### src/rtl/max7219_pkg.sv
// Shared MAX7219 definitions: register word width, register address map,
// receiver FSM states and a bit-order helper for digit-row decoding.
package max7219_pkg;

    localparam int REG_W = 16;

    typedef enum logic [3:0] {
        ADDR_NOOP      = 4'h0,
        ADDR_DIGIT0    = 4'h1,
        ADDR_DIGIT1    = 4'h2,
        ADDR_DIGIT2    = 4'h3,
        ADDR_DIGIT3    = 4'h4,
        ADDR_DIGIT4    = 4'h5,
        ADDR_DIGIT5    = 4'h6,
        ADDR_DIGIT6    = 4'h7,
        ADDR_DIGIT7    = 4'h8,
        ADDR_DECODE    = 4'h9,
        ADDR_INTENSITY = 4'hA,
        ADDR_SCANLIMIT = 4'hB,
        ADDR_SHUTDOWN  = 4'hC,
        ADDR_TEST      = 4'hF
    } max7219_addr_e;

    typedef enum logic [1:0] {
        RX_IDLE,
        RX_SHIFT,
        RX_LATCH
    } rx_state_e;

    // Digit data bit Dj drives column 7-j, so a row byte is mirrored into x order.
    function automatic logic [7:0] reverse8(input logic [7:0] v);
        logic [7:0] r;
        for (int j = 0; j < 8; j++) begin
            r[7-j] = v[j];
        end
        return r;
    endfunction

endpackage

### src/rtl/max7219_spi_sync.sv
// Synchroniser and edge detector for the three SPI inputs of the chain receiver.
module max7219_spi_sync #(
    parameter int SYNC_STAGES = 2
) (
    input  logic i_Clk,
    input  logic i_Rst,
    input  logic spi_stb,
    input  logic spi_clk,
    input  logic spi_din,
    output logic stb,
    output logic stb_rise,
    output logic stb_fall,
    output logic clk_rise,
    output logic din
);

    logic [SYNC_STAGES-1:0] stb_pipe;
    logic [SYNC_STAGES-1:0] clk_pipe;
    logic [SYNC_STAGES-1:0] din_pipe;
    logic                   stb_prev;
    logic                   clk_prev;

    // Shift raw inputs through the synchroniser and keep one delayed copy for edges.
    // Stb resets low so a frame can only start after Stb has been seen high and then falls.
    always_ff @(posedge i_Clk or negedge i_Rst) begin
        if (!i_Rst) begin
            stb_pipe <= '0;
            clk_pipe <= '0;
            din_pipe <= '0;
            stb_prev <= 1'b0;
            clk_prev <= 1'b0;
        end else begin
            // NOTE: clocked state uses <= so every flop samples pre-edge values; = here would collapse the synchroniser chain.
            stb_pipe <= {stb_pipe[SYNC_STAGES-2:0], spi_stb};
            clk_pipe <= {clk_pipe[SYNC_STAGES-2:0], spi_clk};
            din_pipe <= {din_pipe[SYNC_STAGES-2:0], spi_din};
            stb_prev <= stb_pipe[SYNC_STAGES-1];
            clk_prev <= clk_pipe[SYNC_STAGES-1];
        end
    end

    assign stb      = stb_pipe[SYNC_STAGES-1];
    assign din      = din_pipe[SYNC_STAGES-1];
    assign stb_rise = stb & ~stb_prev;
    assign stb_fall = ~stb & stb_prev;
    assign clk_rise = clk_pipe[SYNC_STAGES-1] & ~clk_prev;

endmodule

### src/rtl/max7219_chain_rx.sv
// Receiver model of a MAX7219 daisy chain: shifts the SPI stream, and on LOAD
// commits one 16-bit word per device into decoded display state.
module max7219_chain_rx
    import max7219_pkg::*;
#(
    parameter int SEG_ROWS    = 1,
    parameter int SEG_COLS    = 1,
    parameter int SYNC_STAGES = 2
) (
    input  logic                                  i_Clk,
    input  logic                                  i_Rst,
    input  logic                                  i_SPI_Stb,
    input  logic                                  i_SPI_Clk,
    input  logic                                  i_SPI_Din,
    output logic [SEG_ROWS*8-1:0][SEG_COLS*8-1:0] o_FrameBuf,
    output logic [SEG_ROWS-1:0][SEG_COLS-1:0][3:0] o_Intensity,
    output logic [SEG_ROWS-1:0][SEG_COLS-1:0]     o_Shutdown,
    output logic [SEG_ROWS-1:0][SEG_COLS-1:0][2:0] o_ScanLimit,
    output logic [SEG_ROWS-1:0][SEG_COLS-1:0][7:0] o_DecodeMode,
    output logic [SEG_ROWS-1:0][SEG_COLS-1:0]     o_DisplayTest,
    output logic                                  o_Load,
    output logic                                  o_Err
);

    localparam int N     = SEG_ROWS * SEG_COLS;
    localparam int BITS  = REG_W * N;
    localparam int CNT_W = $clog2(BITS + 2);

    logic stb_s, stb_rise, stb_fall, sclk_rise, din_s;

    max7219_spi_sync #(.SYNC_STAGES(SYNC_STAGES)) u_sync (
        .i_Clk   (i_Clk),
        .i_Rst   (i_Rst),
        .spi_stb (i_SPI_Stb),
        .spi_clk (i_SPI_Clk),
        .spi_din (i_SPI_Din),
        .stb     (stb_s),
        .stb_rise(stb_rise),
        .stb_fall(stb_fall),
        .clk_rise(sclk_rise),
        .din     (din_s)
    );

    rx_state_e                 state_q, state_d;
    logic [N-1:0][REG_W-1:0]   shreg_q;
    logic [CNT_W-1:0]          cnt_q;
    logic                      clear_cnt, shift_en, latch, commit;

    // State register.
    always_ff @(posedge i_Clk or negedge i_Rst) begin
        if (!i_Rst) state_q <= RX_IDLE;
        else        state_q <= state_d;
    end

    // Next-state and datapath control.
    always_comb begin
        // NOTE: every output of this block gets a default first, otherwise a missed branch infers a latch.
        state_d   = state_q;
        clear_cnt = 1'b0;
        shift_en  = 1'b0;
        latch     = 1'b0;
        case (state_q)
            RX_IDLE: begin
                if (stb_fall) begin
                    clear_cnt = 1'b1;
                    state_d   = RX_SHIFT;
                end
            end
            RX_SHIFT: begin
                shift_en = sclk_rise;
                if (stb_rise) state_d = RX_LATCH;
            end
            RX_LATCH: begin
                latch   = 1'b1;
                state_d = RX_IDLE;
            end
            default: state_d = RX_IDLE;
        endcase
    end

    assign commit = latch && (cnt_q == CNT_W'(BITS));

    // Chain shift register and saturating bit counter.
    always_ff @(posedge i_Clk or negedge i_Rst) begin
        if (!i_Rst) begin
            shreg_q <= '0;
            cnt_q   <= '0;
        end else if (clear_cnt) begin
            cnt_q <= '0;
        end else if (shift_en) begin
            shreg_q <= BITS'({shreg_q, din_s});
            if (cnt_q != CNT_W'(BITS + 1)) cnt_q <= cnt_q + 1'b1;
        end
    end

    // Commit all device words at once on a well-formed LOAD; flag malformed ones.
    always_ff @(posedge i_Clk or negedge i_Rst) begin
        if (!i_Rst) begin
            // NOTE: the register file is a handful of flops with defined power-up values, so it is reset like any other state.
            o_FrameBuf    <= '0;
            o_Intensity   <= '0;
            o_Shutdown    <= '1;
            o_ScanLimit   <= '0;
            o_DecodeMode  <= '0;
            o_DisplayTest <= '0;
            o_Load        <= 1'b0;
            o_Err         <= 1'b0;
        end else begin
            o_Load <= commit;
            o_Err  <= latch && !commit;
            if (commit) begin
                for (int d = 0; d < N; d++) begin
                    case (max7219_addr_e'(shreg_q[d][11:8]))
                        ADDR_DIGIT0, ADDR_DIGIT1, ADDR_DIGIT2, ADDR_DIGIT3,
                        ADDR_DIGIT4, ADDR_DIGIT5, ADDR_DIGIT6, ADDR_DIGIT7:
                            o_FrameBuf[(d / SEG_COLS) * 8 + int'(shreg_q[d][11:8]) - 1]
                                      [(d % SEG_COLS) * 8 +: 8] <= reverse8(shreg_q[d][7:0]);
                        ADDR_DECODE:
                            o_DecodeMode[d / SEG_COLS][d % SEG_COLS] <= shreg_q[d][7:0];
                        ADDR_INTENSITY:
                            o_Intensity[d / SEG_COLS][d % SEG_COLS] <= shreg_q[d][3:0];
                        ADDR_SCANLIMIT:
                            o_ScanLimit[d / SEG_COLS][d % SEG_COLS] <= shreg_q[d][2:0];
                        ADDR_SHUTDOWN:
                            o_Shutdown[d / SEG_COLS][d % SEG_COLS] <= ~shreg_q[d][0];
                        ADDR_TEST:
                            o_DisplayTest[d / SEG_COLS][d % SEG_COLS] <= shreg_q[d][0];
                        default: ;
                    endcase
                end
            end
        end
    end

endmodule

### config.mk
export PLATFORM = asap7
export DESIGN_NAME = max7219_chain_rx
export DESIGN_NICKNAME = d
export VERILOG_FILES = /design/src/rtl/max7219_pkg.sv /design/src/rtl/max7219_spi_sync.sv /design/src/rtl/max7219_chain_rx.sv
export SDC_FILE = /design/constraint.sdc
export NUM_CORES = 1
export LEC_CHECK = 0
export BUFFER_PORTS_ARGS = -buffer_cell BUFx2_ASAP7_75t_R
export CAP_MARGIN = 10
export CORE_UTILIZATION = 52
export CORNER = BC
export DETAILED_ROUTE_END_ITERATION = 8
export PLACE_DENSITY_LB_ADDON = 0.25
export SLEW_MARGIN = 0
export SYNTH_ARGS = -nofsm -noshare
export SYNTH_HDL_FRONTEND = slang
export SYNTH_HIERARCHICAL = 1
export SYNTH_MINIMUM_KEEP_SIZE = 0
export SYNTH_SLANG_ARGS = --single-unit
### constraint.sdc
# times in ps, capacitances in fF
create_clock -name i_Clk -period 180 [get_ports i_Clk]
set_clock_uncertainty 10 [all_clocks]
set_input_delay 18 -clock i_Clk [delete_from_list [all_inputs] [get_ports i_Clk]]
set_output_delay 18 -clock i_Clk [all_outputs]
set_load 2 [all_outputs]
* Word-level counts from Yosys, hierarchy flattened *
Cells that the tools add are included.

storage, ports and cells
  flip-flop bits (word level) = 110
  input bits = 5
  output and inout port bits = 83
  word-level logic and storage cells = 84

cells by class
  add/subtract/negate cells = 2
  magnitude comparators = 2
  equality and inequality tests = 19
  multiplexer cells = 13
  bitwise operators = 8
  reduce and logical (&&, ||, !) cells = 17

operators by type and width
  cell                                                 number
  bitwise mux 64 bit                                   1
  demux 8 bit (select 3 bit)                           1
  equality test 4 bit, second input constant           6
  AND reduction 2 bit                                  9
  equality test 4 x 3 -> 1 bit, second input constant  4
  two-way mux 5 bit                                    3
  equality test 4 x 2 -> 1 bit, second input constant  2
  two-way mux 8 bit                                    1
  OR reduction 8 bit                                   1
  adder 5 x 1 -> 5 bit, second input constant          1
  equality test 5 bit, second input constant           1
  >= comparator 5 x 1 -> 1 bit, second input constant  1
  less-than comparator 5 bit, second input constant    1
  inequality test 5 bit, second input constant         1
  inverter 1 bit                                       5
  subtractor 4 x 1 -> 5 bit, second input constant     1
  equality test 4 x 1 -> 1 bit, second input constant  1
  two-way mux 1 bit                                    4
  two-way mux 2 bit                                    2
  inequality test 2 bit, second input constant         2
  case mux 2 bit (2 select lines)                      1
  nonzero test 2 bit                                   2
  AND 1 bit                                            3
  logical AND 1 bit                                    3
  4 further kinds                                      4

* Longest topological paths before layout *
Gate-level depths: netlist (run 1).

  depth after elaboration = 6
  depth in mapped cells = 7
  mapped depth without buffers = 6

* By module *
Netlist (run 1), hierarchy kept.

modules (own cells, without submodules)
  module            instances  cells each  area each (µm²)  seq. area each (µm²)
  max7219_chain_rx  1          489         72.127           38.666
  max7219_spi_sync  1          18          3.791            3.033

* Least setup slack after synthesis (run 1) *
Ideal clock, no wire load.

  path kind = register -> register
  start point = reg cnt_q[3]
  end point = reg o_FrameBuf[32] in the netlist's numbering
  library setup time = 15.0 ps
  data arrival time = 180.4 ps
  data required time = 155.0 ps
  setup slack = -25.5 ps
  cell stages (with the launch flop) = 7
  path buffers = 2
  period minus slack after synthesis = 205.5 ps
  cell sequence = DFFASRHQNx1 > INVx2 > OR5x2 > BUFx6f > OR4x1 > BUFx6f > AOI21x1

between the ends
  longest elaborated chain between the ends = 3

RTL lines
  item                           line                     RTL
  start, declared                max7219_chain_rx.sv:46   logic [CNT_W-1:0] cnt_q;
  start signal, assigned         max7219_chain_rx.sv:92   if (cnt_q != CNT_W'(BITS + 1)) cnt_q <= cnt_q + 1'b1;
  equality test 5 bit            max7219_chain_rx.sv:81   assign commit = latch && (cnt_q == CNT_W'(BITS));
  logical AND 1 bit              max7219_chain_rx.sv:81
  AND reduction 2 bit (no line)  --
  end signal, assigned           max7219_chain_rx.sv:100  o_FrameBuf <= '0;
  end, declared                  max7219_chain_rx.sv:15   output logic [SEG_ROWS*8-1:0][SEG_COLS*8-1:0] o_FrameBuf,

Every way passes these cells.
A chain may end at the register's enable or synchronous reset.

* Worst setup path in the final report (run 1) *
  start point = reg cnt_q[4]
  end point = reg o_DecodeMode[2] in the netlist's numbering

between the ends
  longest elaborated chain between the ends = 3

RTL lines
  item                           line                     RTL
  equality test 5 bit            max7219_chain_rx.sv:81
  logical AND 1 bit              max7219_chain_rx.sv:81
  AND reduction 2 bit (no line)  --
  end signal, assigned by index  max7219_chain_rx.sv:119  o_DecodeMode[d / SEG_COLS][d % SEG_COLS] <= shreg_q[d][7:0];
  end, declared                  max7219_chain_rx.sv:19   output logic [SEG_ROWS-1:0][SEG_COLS-1:0][7:0] o_DecodeMode,

Every way passes these cells.

==> results by group, run 1 <==
Run status
  • Status: complete, but fails checks
  • Failing checks: setup timing

Setup path
  • Reg2reg start: cnt_q[4]
  • CP peak stage delay: 49 ps
  • Reg2Reg Depth: 6
  • Crit Path Max Fanout: 7
  • Crit start category: flop
  • Crit path capture type: flop
  • Crit path kind: reg -> reg
  • Arr. time, crit path: ~240 ps
  • Critical path's slowest cell: DFFASRHQNx1
  • Cell mode on critical path: BUFx3
  • Crit path cell chain: BUFx3 -> OR5x2 -> BUFx3 -> BUFx6f -> OR4x1 -> OA21x2
  • Worst path required time: 217 ps
  • R2R Setup Slk: -21 ps
  • Reg-to-Reg End: o_DecodeMode[2]

Route
  • Routed M4 length: 207 um
  • Avg WL per Cell: 2.00 um
  • WL M3: 880 um
  • DR vias: 5931
  • Post-Route WL: 1.70 mm
  • Via density: 6.96
  • DR top layer: M5
  • Drc violations: 0
  • Drt pass-1 iters: 4
  • Post-detailed-route count of antenna-violating nets: 0
  • Initial DRC count: 177
  • M2 Wirelength: 563 um

Synthesis
  • Post-Synthesis Cells: 507
  • Largest family of logic cells by synthesized area: simple AND/OR/NAND/NOR gates
  • Seq/Total Area, Yosys: 0.549
  • Synth warn: 33
  • Synth unique cells: 28
  • Mean Syn Cell Area: approximately 0.15 um^2
  • Synth Cell Area: 75.9 um^2
  • Compound-Gate Fraction of Synth Area: 0.139
  • Post-synthesis simple-gate area fraction: 0.208
  • Number of synthesized register bits: 110
  • Xor and xnor area share after synthesis: 0.00211
  • Post-synthesis adder-cell area fraction: 0

Clock tree
  • H-tree Lvls: 3
  • Reg clk slew, reported paths: 23 ps
  • Clock sinks: 110
  • CTS Root Cell: BUFx4
  • Bufs on Longest Clock Path: 2
  • Clk Latency, worst-skew pair: 50 ps
  • CTS tree: done
  • CTS Buf Count: 9

Cells and area
  • Post-route cell area: 98.7 um^2
  • Synth-to-Final Area Change: 30.0%
  • Count of antenna diodes in the layout: 0
  • # nets final: around 760
  • Share of cells above drive strength 1: 0.361

Global route
  • Grt total ovfl: 0
  • First-pass GRT wire length: 2.64 mm
  • Vias in the first global route: between 5000 and 6000
  • Largest net degree at the start of global routing: 45
  • Total track usage: 0.105

STA
  • Rel. slew slack: 0.786
  • Hold slack: ~4.5 ps
  • Post-layout min period: 201 ps
  • # setup viols final: between 80 and 90
  • Worst slew pin tran: 68.6 ps
  • Achievable frequency: 4.98 GHz
  • Worst setup margin: -20.9 ps
  • Fin. Hold Viols: 0
  • Period utilization: 1.12
  • Setup repair after global routing missed its margin: yes
  • Max-slew violation count: 0

Power
  • Overall power: roughly 2.1 mW
  • Power density over the cells: 21500 nW/um^2
  • Leakage power total: 51.7 nW
  • Peak supply drop: 6690 uV

Die
  • FP Rows: 44
  • Core Area: about 140 um^2
  • Starting Density: 0.531
  • Die Span Y: 14.1 um
  • Die width: 14.1 um
  • Area of the die: 198 um^2
  • Top Ports: between 80 and 90

Placement
  • Pre-CTS setup slack: -20.7 ps
  • GP Congestion: 0.585
  • Post-DP HPWL: ~1.2 mm
  • Placed inst area: 91.8 um^2
  • IO Port Bufs: 87

Run
  • Max Cap Violations: 0

Min path
  • Worst hold path type: in -> async
area by class of cell:
cell class	instances	area [um^2]
Fill cell	746	44.3
Tie cell	110	4.81
Timing Repair Buffer	166	14.3
Tap cell	88	2.57
Clock buffer	13	1.79
Multi-Input combinational cell	252	28.4
Inverter	110	4.93
Sequential cell	110	41.7
Clock inverter	3	0.262
layer usage:
metal	track usage	up-vias
M1	-	2147
M2	0.233	3227
M3	0.213	493
M4	0.0308	64
M5	0.0370	0
M6	0	0
M7	0	-
flip-flops by register name (all words and copies together), names as in the netlist:
signal and cells:
o_Intensity 4, o_Load 1, u_sync/stb_prev 1, state_q 2, o_DecodeMode 8, shreg_q 12, o_FrameBuf 64, o_Shutdown 1
u_sync/din_pipe 2, o_Err 1, o_ScanLimit 3, o_DisplayTest 1, u_sync/clk_prev 1, u_sync/clk_pipe 2, u_sync/stb_pipe 2, cnt_q 5
synth_stat cells:
cell         count  area share
AO21x1           2      0.0023
OAI21x1          1      0.0015
OA21x2          57       0.077
OR2x2            4      0.0046
XNOR2x2          1      0.0021
AND4x1           4      0.0054
AND2x2           8      0.0092
AND2x4           2      0.0038
AND5x1          41       0.063
OA211x2          2      0.0031
INVx2            1     0.00077
INVx3            1     0.00096
NAND2x1         15       0.017
OR5x2            1      0.0017
BUFx3            2      0.0023
OR3x1           10       0.012
BUFx2           29       0.028
TIEHIx1          2      0.0012
OR5x1            6      0.0092
OR4x1           49       0.066
AND3x1           8      0.0092
INVx4            1      0.0012
AND5x2           1      0.0038
INVx1          107       0.062
AOI21x1         36       0.055
DFFASRHQNx1    110        0.55
NOR2x1           3      0.0035
BUFx6f           3      0.0058
cells by family (layout without fill, tap and decap cells):
group / after synthesis / count (layout)
simple gates: 152 / 153
buf+inv: 144 / 292
flops: 110 / 110
compound gates: 98 / 98
other cells: 2 / 110
xor+xnor: 1 / 1
how the worst max path moves through the flow:
stage / from / end / slack, ps
3_3_place_gp: cnt_q[2] / o_FrameBuf[2] / -19
3_5_place_dp: cnt_q[2] / o_FrameBuf[8] / -21
4_1_cts: cnt_q[4] / o_FrameBuf[15] / -15
6_report: cnt_q[4] / o_DecodeMode[2] / -21
2_1_floorplan: cnt_q[0] / o_FrameBuf[32] / -25
5_1_grt: cnt_q[4] / o_FrameBuf[15] / -24
stage by stage:
stage	utilization	setup TNS [ps]	cells
after floorplan	-	-1037	615
after global placement	0.642	-1319	802
after detailed placement	0.642	-1450	802
after CTS	0.674	-1000	841
after global routing	0.690	-1628	852
final	0.690	-1372	852
placed cells by master (no fill, tap or decap), types with 3 or more instances in the layout:
cell type,n
BUFx12,3
AND3x1,7
OA21x2,57
TIEHIx1,110
BUFx4,9
OR2x2,4
BUFx6f,16
OR4x1,49
OR5x1,7
AND5x2,10
BUFx3,39
INVx1,105
AND5x1,32
AND2x2,7
DFFASRHQNx1,110
AOI21x1,36
NOR2x1,3
AND2x4,3
INVx2,3
OR3x1,10
BUFx2,107
NAND2x1,14
power breakdown:
part	leakage [nW]	switching (mW)	internal [mW]	total [mW]
Combinational	38.5	0.504	0.308	0.812
Clock	1.72	0.304	0.268	0.572
Sequential	11.4	0.0642	0.670	0.734
timing repair:
action                                  in CTS  in global routing
endpoints found under the hold margin       25                  0
gates cloned                                 1                  5
resized for setup                            9                 17
pin swaps                                    6                 18
setup buffers                                3                  6
hold buffers                                19                  0
endpoints found under the setup margin      91                 90
worst max-delay path, delay by kind of cell (launching register included):
kind / cells / cell delay [ps]
AND/OR/NAND/NOR: 2 / 70
flip-flops: 1 / 49
AO/OA/AOI/OAI: 1 / 14
buffers and inverters: 3 / 53
(Power assumes the default switching activity.)
==> run 2, diff against run 1 <==
- CELL_PAD_IN_SITES_DETAIL_PLACEMENT: default -> 1
- CELL_PAD_IN_SITES_GLOBAL_PLACEMENT: default -> 1
- CORE_UTILIZATION: 52 -> 42
==> run 2 against run 1 <==
The run still ends with setup timing unresolved. Core utilization decreased by 14 points. Sequential share of layout area up 0.51 points. Clock power down 9.4%. Combinational power grew 2%. First-iteration DRC count decreased by 15%. Via count is 1.9% lower. Design area fell by 1.2%. Global-route usage is 0.90 points lower. Largest cell class unchanged. Highest routed layer unchanged.
==> results by group, run 2 (synthesis gave the netlist of run 1 again) <==
STA
  • Max-slew violation count: 0
  • Rel. slew slack: 0.781
  • Period utilization: 1.08
  • Worst slew pin tran: 70.2 ps
  • Setup repair after global routing missed its margin: yes
  • Post-layout min period: between 150 and 200 ps
  • Achievable frequency: around 5.2 GHz
  • Fin. Hold Viols: 0
  • Worst setup margin: -13.8 ps
  • # setup viols final: 83

Route
  • Post-Route WL: 1.85 mm
  • Post-detailed-route count of antenna-violating nets: 0
  • Drt pass-1 iters: 4
  • Initial DRC count: approximately 150
  • Drc violations: 0
  • Avg WL per Cell: 2.16 um
  • DR vias: about 5800
  • Via density: 6.80

Global route
  • Grt total ovfl: 0
  • Vias in the first global route: 5661
  • Total track usage: 0.0956
  • First-pass GRT wire length: 2.94 mm
  • Largest net degree at the start of global routing: 38

Setup path
  • Arr. time, crit path: 229 ps
  • Worst path required time: 215 ps
  • Critical path's slowest cell: DFFASRHQNx1
  • CP peak stage delay: a little over 50 ps
  • Crit path capture type: flop
  • Crit Path Max Fanout: 36
  • CP Buf/Inv Count: 2
  • Crit path kind: reg -> reg
  • CP delay by family, top: simple AND/OR/NAND/NOR gates
  • Crit path cell chain: BUFx3 -> AND5x2 -> BUFx12f -> AND5x1 -> AOI21x1
  • Crit start category: flop

Clock tree
  • Clk Latency, worst-skew pair: between 40 and 50 ps
  • CTS Root Cell: BUFx4
  • Bufs on Longest Clock Path: 2
  • Clock sinks: 110
  • CTS tree: done
  • H-tree Lvls: 3
  • CTS Buf Count: 9
  • Reg clk slew, reported paths: roughly 22 ps

Cells and area
  • # nets final: 758
  • Max reg flops: 64
  • Synth-to-Final Area Change: 28.5%
  • Count of antenna diodes in the layout: 0
  • Fill cells: between 1000 and 1500
  • Most frequent cells in the layout: 110 x DFFASRHQNx1, 110 x TIEHIx1, 107 x BUFx2, 102 x INVx1, 57 x OA21x2
  • Biggest regs: o_FrameBuf: 64 flops, shreg_q: 12 flops, o_DecodeMode: 8 flops
  • Largest Register: o_FrameBuf
  • Share of cells above drive strength 1: 0.352

Placement
  • Post-DP HPWL: 1.29 mm
  • GP Congestion: about 0.57
  • Pre-CTS setup slack: -20.6 ps
  • IO Port Bufs: 87

Die
  • Die Span Y: 15.4 um
  • Die width: 15.4 um
  • Starting Density: 0.428
  • Core Area: 177 um^2
  • Area of the die: 239 um^2
  • Top Ports: 88
  • FP Rows: approximately 50

Run status
  • Status: complete, but fails checks
  • Failing checks: setup timing

Min path
  • Worst hold path type: in -> reg

Power
  • Int Power: 1.21 mW
  • Clock group share of total power: 0.250
  • Sw power: 0.866 mW
  • Switch share: 0.418
  • Gate power share: 0.399
  • Sequential share of power: 0.351
  • Leakage power total: 49.9 nW
  • Peak supply drop: 6050 uV
  • Overall power: about 2.1 mW
  • Power density over the cells: 21200 nW/um^2

Run
  • Max Cap Violations: 0
[run 2: cell count changes in the layout (fill, tap and decap cells not counted), sizes merged]
cell,previous run,this run
AND5,42,43
BUF,179,173
INV,113,112
[run 2: power groups by stage]
| stage | Clock, mW | Combinational [mW] | Sequential (mW) |
|---|---|---|---|
| after floorplan | 0 | 0.448 | 0.778 |
| after global placement | 0 | 0.754 | 0.744 |
| after detailed placement | 0 | 0.761 | 0.745 |
| after CTS | 0.521 | 0.802 | 0.724 |
| after global routing | 0.548 | 0.855 | 0.732 |
| final | 0.518 | 0.826 | 0.727 |
[run 2: path summary, 6_finish.rpt]
kind                                    start                 end  slack (ps)  cells past startpoint
min                                 i_SPI_Din  u_sync/din_pipe[0]           2                      5
max in group asynchronous               i_Rst          o_Shutdown          98                      5
min reg2reg                u_sync/clk_pipe[0]  u_sync/clk_pipe[1]          21                      1
min in group asynchronous               i_Rst      o_FrameBuf[23]           7                      5
max                                  cnt_q[1]      o_FrameBuf[55]         -14                      5
max reg2reg                          cnt_q[1]      o_FrameBuf[55]         -14                      5
[run 2: routing by layer]
layer	routed length (um)	share of wire	global-route usage	vias up
M7	0	0	0	-
M4	149	0.081	0.0215	60
M2	658	0.36	0.207	3248
M5	53	0.029	0.0278	0
M3	986	0.53	0.207	374
M6	0	0	0	0
M1	-	-	-	2139
[run 2: worst reg2reg max path, stage delays in order (launching register included)]
cell         delay, ps
DFFASRHQNx1         51
BUFx3               21
AND5x2              36
BUFx12f             19
AND5x1              45
AOI21x1              8
[run 2: layout make-up]
type | count | area [um^2] | share of cell area
flip-flops and latches | 110 | 41.7 | 0.428
clock buffers | 14 | 1.60 | 0.0164
multi-input cells | 253 | 27.8 | 0.285
repair buffers | 159 | 13.6 | 0.140
clock inverters | 2 | 0.160 | 0.00164
inverters | 110 | 4.97 | 0.0510
tie cells | 110 | 4.81 | 0.0493
well taps | 98 | 2.86 | 0.0293
[run 2: repair_timing]
| action | in CTS | in global routing |
|---|---|---|
| endpoints found under the hold margin | 24 | 0 |
| setup buffers | 4 | 3 |
| hold buffers | 17 | 0 |
| pin swaps | 11 | 10 |
| resized for setup | 16 | 7 |
| cloned | 5 | 0 |
| endpoints found under the setup margin | 85 | 88 |
[run 2: stage by stage]
step                hold slack, ps  setup TNS [ps]  area [um^2]  cells  utilization
floorplan                    -17.8           -1037         81.1    615            -
global placement              9.08           -1142         92.1    812        0.520
detailed placement            9.12           -1308         92.1    812        0.520
CTS                          0.507            -780         97.1    854        0.548
global route                 0.588           -1080         97.5    856        0.551
finish                        1.51            -789         97.5    856        0.551
==> run 3, diff against run 2 <==
- PLACE_DENSITY: default -> 0.82
- PLACE_DENSITY_LB_ADDON: 0.25 -> default
==> run 3 against run 2 <==
Wire length up 4.9%. Hold slack improved by 2.9 ps. Non-clock buffer count increased by 2. Flip-flop and latch count did not move. Largest cell class unchanged. Register-to-register slack lost 2 ps. Sequential share of layout area shrank 0.15 points. Total power grew 0.56%. The flow still finishes with violations (setup timing). Highest routed layer unchanged. Worst setup slack worse by 1.8 ps. Critical path type unchanged. Core utilization is 0.19 points higher. Global-route usage increased by 0.28 points.
==> results by group, run 3 (synthesis gave the netlist of run 1 again) <==
Run status
  • Status: complete, but fails checks
  • Failing checks: setup timing

Die
  • Top Ports: 88
  • Area of the die: ~240 um^2
  • Starting Density: 0.428
  • Die Span Y: 15.4 um
  • Core Area: 177 um^2
  • FP Rows: 49
  • Die width: 15.4 um

STA
  • Worst setup margin: -15.7 ps
  • Setup tns final: -940 ps
  • Setup repair after global routing missed its margin: yes
  • Post-layout min period: 196 ps
  • # setup viols final: 89
  • Fin. Hold Viols: 0
  • Rel. slew slack: 0.623
  • Worst slew pin tran: roughly 120 ps
  • Max-slew violation count: 0
  • Period utilization: 1.09
  • Hold slack: 4.43 ps
  • Achievable frequency: 5.11 GHz

Clock tree
  • Clock sinks: 110
  • CTS Root Cell: BUFx4
  • CTS Buf Count: 9
  • Bufs on Longest Clock Path: 2
  • Reg clk slew, reported paths: 23 ps
  • H-tree Lvls: 3
  • CTS tree: done
  • Clk Latency, worst-skew pair: roughly 50 ps

Cells and area
  • Area of the multi-input gates: 27.8 um^2
  • # nets final: 760
  • Fill cells: 1259
  • Synth-to-Final Area Change: 28.9%
  • Biggest regs: o_FrameBuf: 64 flops, shreg_q: 12 flops, o_DecodeMode: 8 flops
  • Share of cells above drive strength 1: 0.356
  • Most frequent cells in the layout: 110 x DFFASRHQNx1, 110 x TIEHIx1, 105 x BUFx2, 101 x INVx1, 57 x OA21x2
  • Count of antenna diodes in the layout: 0
  • Sequential Area: 41.7 um^2
  • Post-route cell area: 97.9 um^2
  • Largest Register: o_FrameBuf
  • Max reg flops: 64

Min path
  • Worst hold path type: in -> async

Global route
  • Grt total ovfl: 0
  • Vias in the first global route: ~5700
  • First-pass GRT wire length: 3.05 mm
  • Total track usage: 0.0984
  • Largest net degree at the start of global routing: 58

Route
  • Drc violations: 0
  • DR vias: 6068
  • Post-Route WL: 1.94 mm
  • Via density: 7.08
  • Avg WL per Cell: approximately 2.3 um
  • Initial DRC count: 173
  • Post-detailed-route count of antenna-violating nets: 0
  • Drt pass-1 iters: 4

Placement
  • Post-DP HPWL: 1.29 mm
  • IO Port Bufs: 87
  • GP Congestion: between 0.5 and 0.6
  • Placed inst area: a little over 90 um^2

Setup path
  • Crit path kind: reg -> reg
  • Worst path required time: 218 ps
  • Crit path capture type: flop
  • Crit start category: flop
  • Crit Path Max Fanout: 11
  • Arr. time, crit path: 233 ps

Power
  • Leakage power total: 51.4 nW
  • Peak supply drop: roughly 6400 uV
  • Power density over the cells: 21300 nW/um^2

Run
  • Max Cap Violations: 0
run 3: cell types whose count changed in the layout (fill, tap and decap cells not counted), moves of 2 or more:
| cell | previous run | this run |
|---|---|---|
| AND2x2 | 8 | 6 |
| AND2x4 | 2 | 4 |
| BUFx2 | 107 | 105 |
| BUFx4f | 2 | 0 |
| BUFx6f | 14 | 16 |
| INVx3 | 2 | 4 |
run 3: path summary, 6_finish.rpt:
path	from	endpoint	slack [ps]	cells past startpoint
max	cnt_q[1]	o_Intensity[1]	-16	6
max reg2reg	cnt_q[1]	o_Intensity[1]	-16	6
min reg2reg	u_sync/stb_pipe[0]	u_sync/stb_pipe[1]	20	1
min in group i_Clk	i_SPI_Stb	u_sync/stb_pipe[0]	5	5
min	i_Rst	o_Intensity[2]	4	5
max in group asynchronous	i_Rst	cnt_q[4]	109	5
run 3: worst max-delay path, cell delays in order (launching register included):
cell         delay (ps)
DFFASRHQNx1          48
INVx2                10
OR5x2                46
BUFx3                19
BUFx6f               16
OR4x1                27
OA21x2               14
run 3: final cells by class:
| type | count | area share |
|---|---|---|
| inverter | 110 | 0.0511 |
| clock inverter | 4 | 0.00343 |
| tie | 110 | 0.0492 |
| clock buffer | 11 | 0.0142 |
| timing repair buffer | 161 | 0.143 |
| tap | 98 | 0.0292 |
| sequential | 110 | 0.426 |
| multi-input combinational | 253 | 0.284 |
run 3: report_power, final:
part           total [mW]  internal [mW]  switching, mW  leakage [nW]
clock network       0.521          0.210          0.312          1.39
registers           0.739          0.670         0.0693          11.4
logic               0.822          0.312          0.510          38.6
total                2.08           1.19          0.891          51.4
run 3: per-stage QoR:
stage,power (mW),setup slack [ps],util,instances
after floorplan,1.23,-25.2,-,615
after CTS,2.04,-13.5,0.546,852
after detailed placement,1.50,-19.9,0.519,810
after global placement,1.49,-16.8,0.519,810
final,2.08,-15.7,0.552,857
after global routing,2.14,-17.9,0.552,857
run 3: repair_timing:
item / in CTS / in global routing
hold buffers: 17 / 1
gates resized for setup: 16 / 16
pin swaps: 19 / 16
setup endpoints to repair: 81 / 85
endpoints found under the hold margin: 57 / 1
setup buffers: 5 / 4
cloned: 5 / 0
run 3: per-layer routing:
metal / part of all wire / routed length, um / up-vias / track usage
M7: 0 / 0 / - / 0
M6: 0 / 0 / 0 / 0
M5: 0.027 / 52 / 0 / 0.0298
M4: 0.097 / 189 / 61 / 0.0212
M3: 0.52 / 1000 / 421 / 0.204
M2: 0.36 / 697 / 3444 / 0.224
M1: - / - / 2142 / -
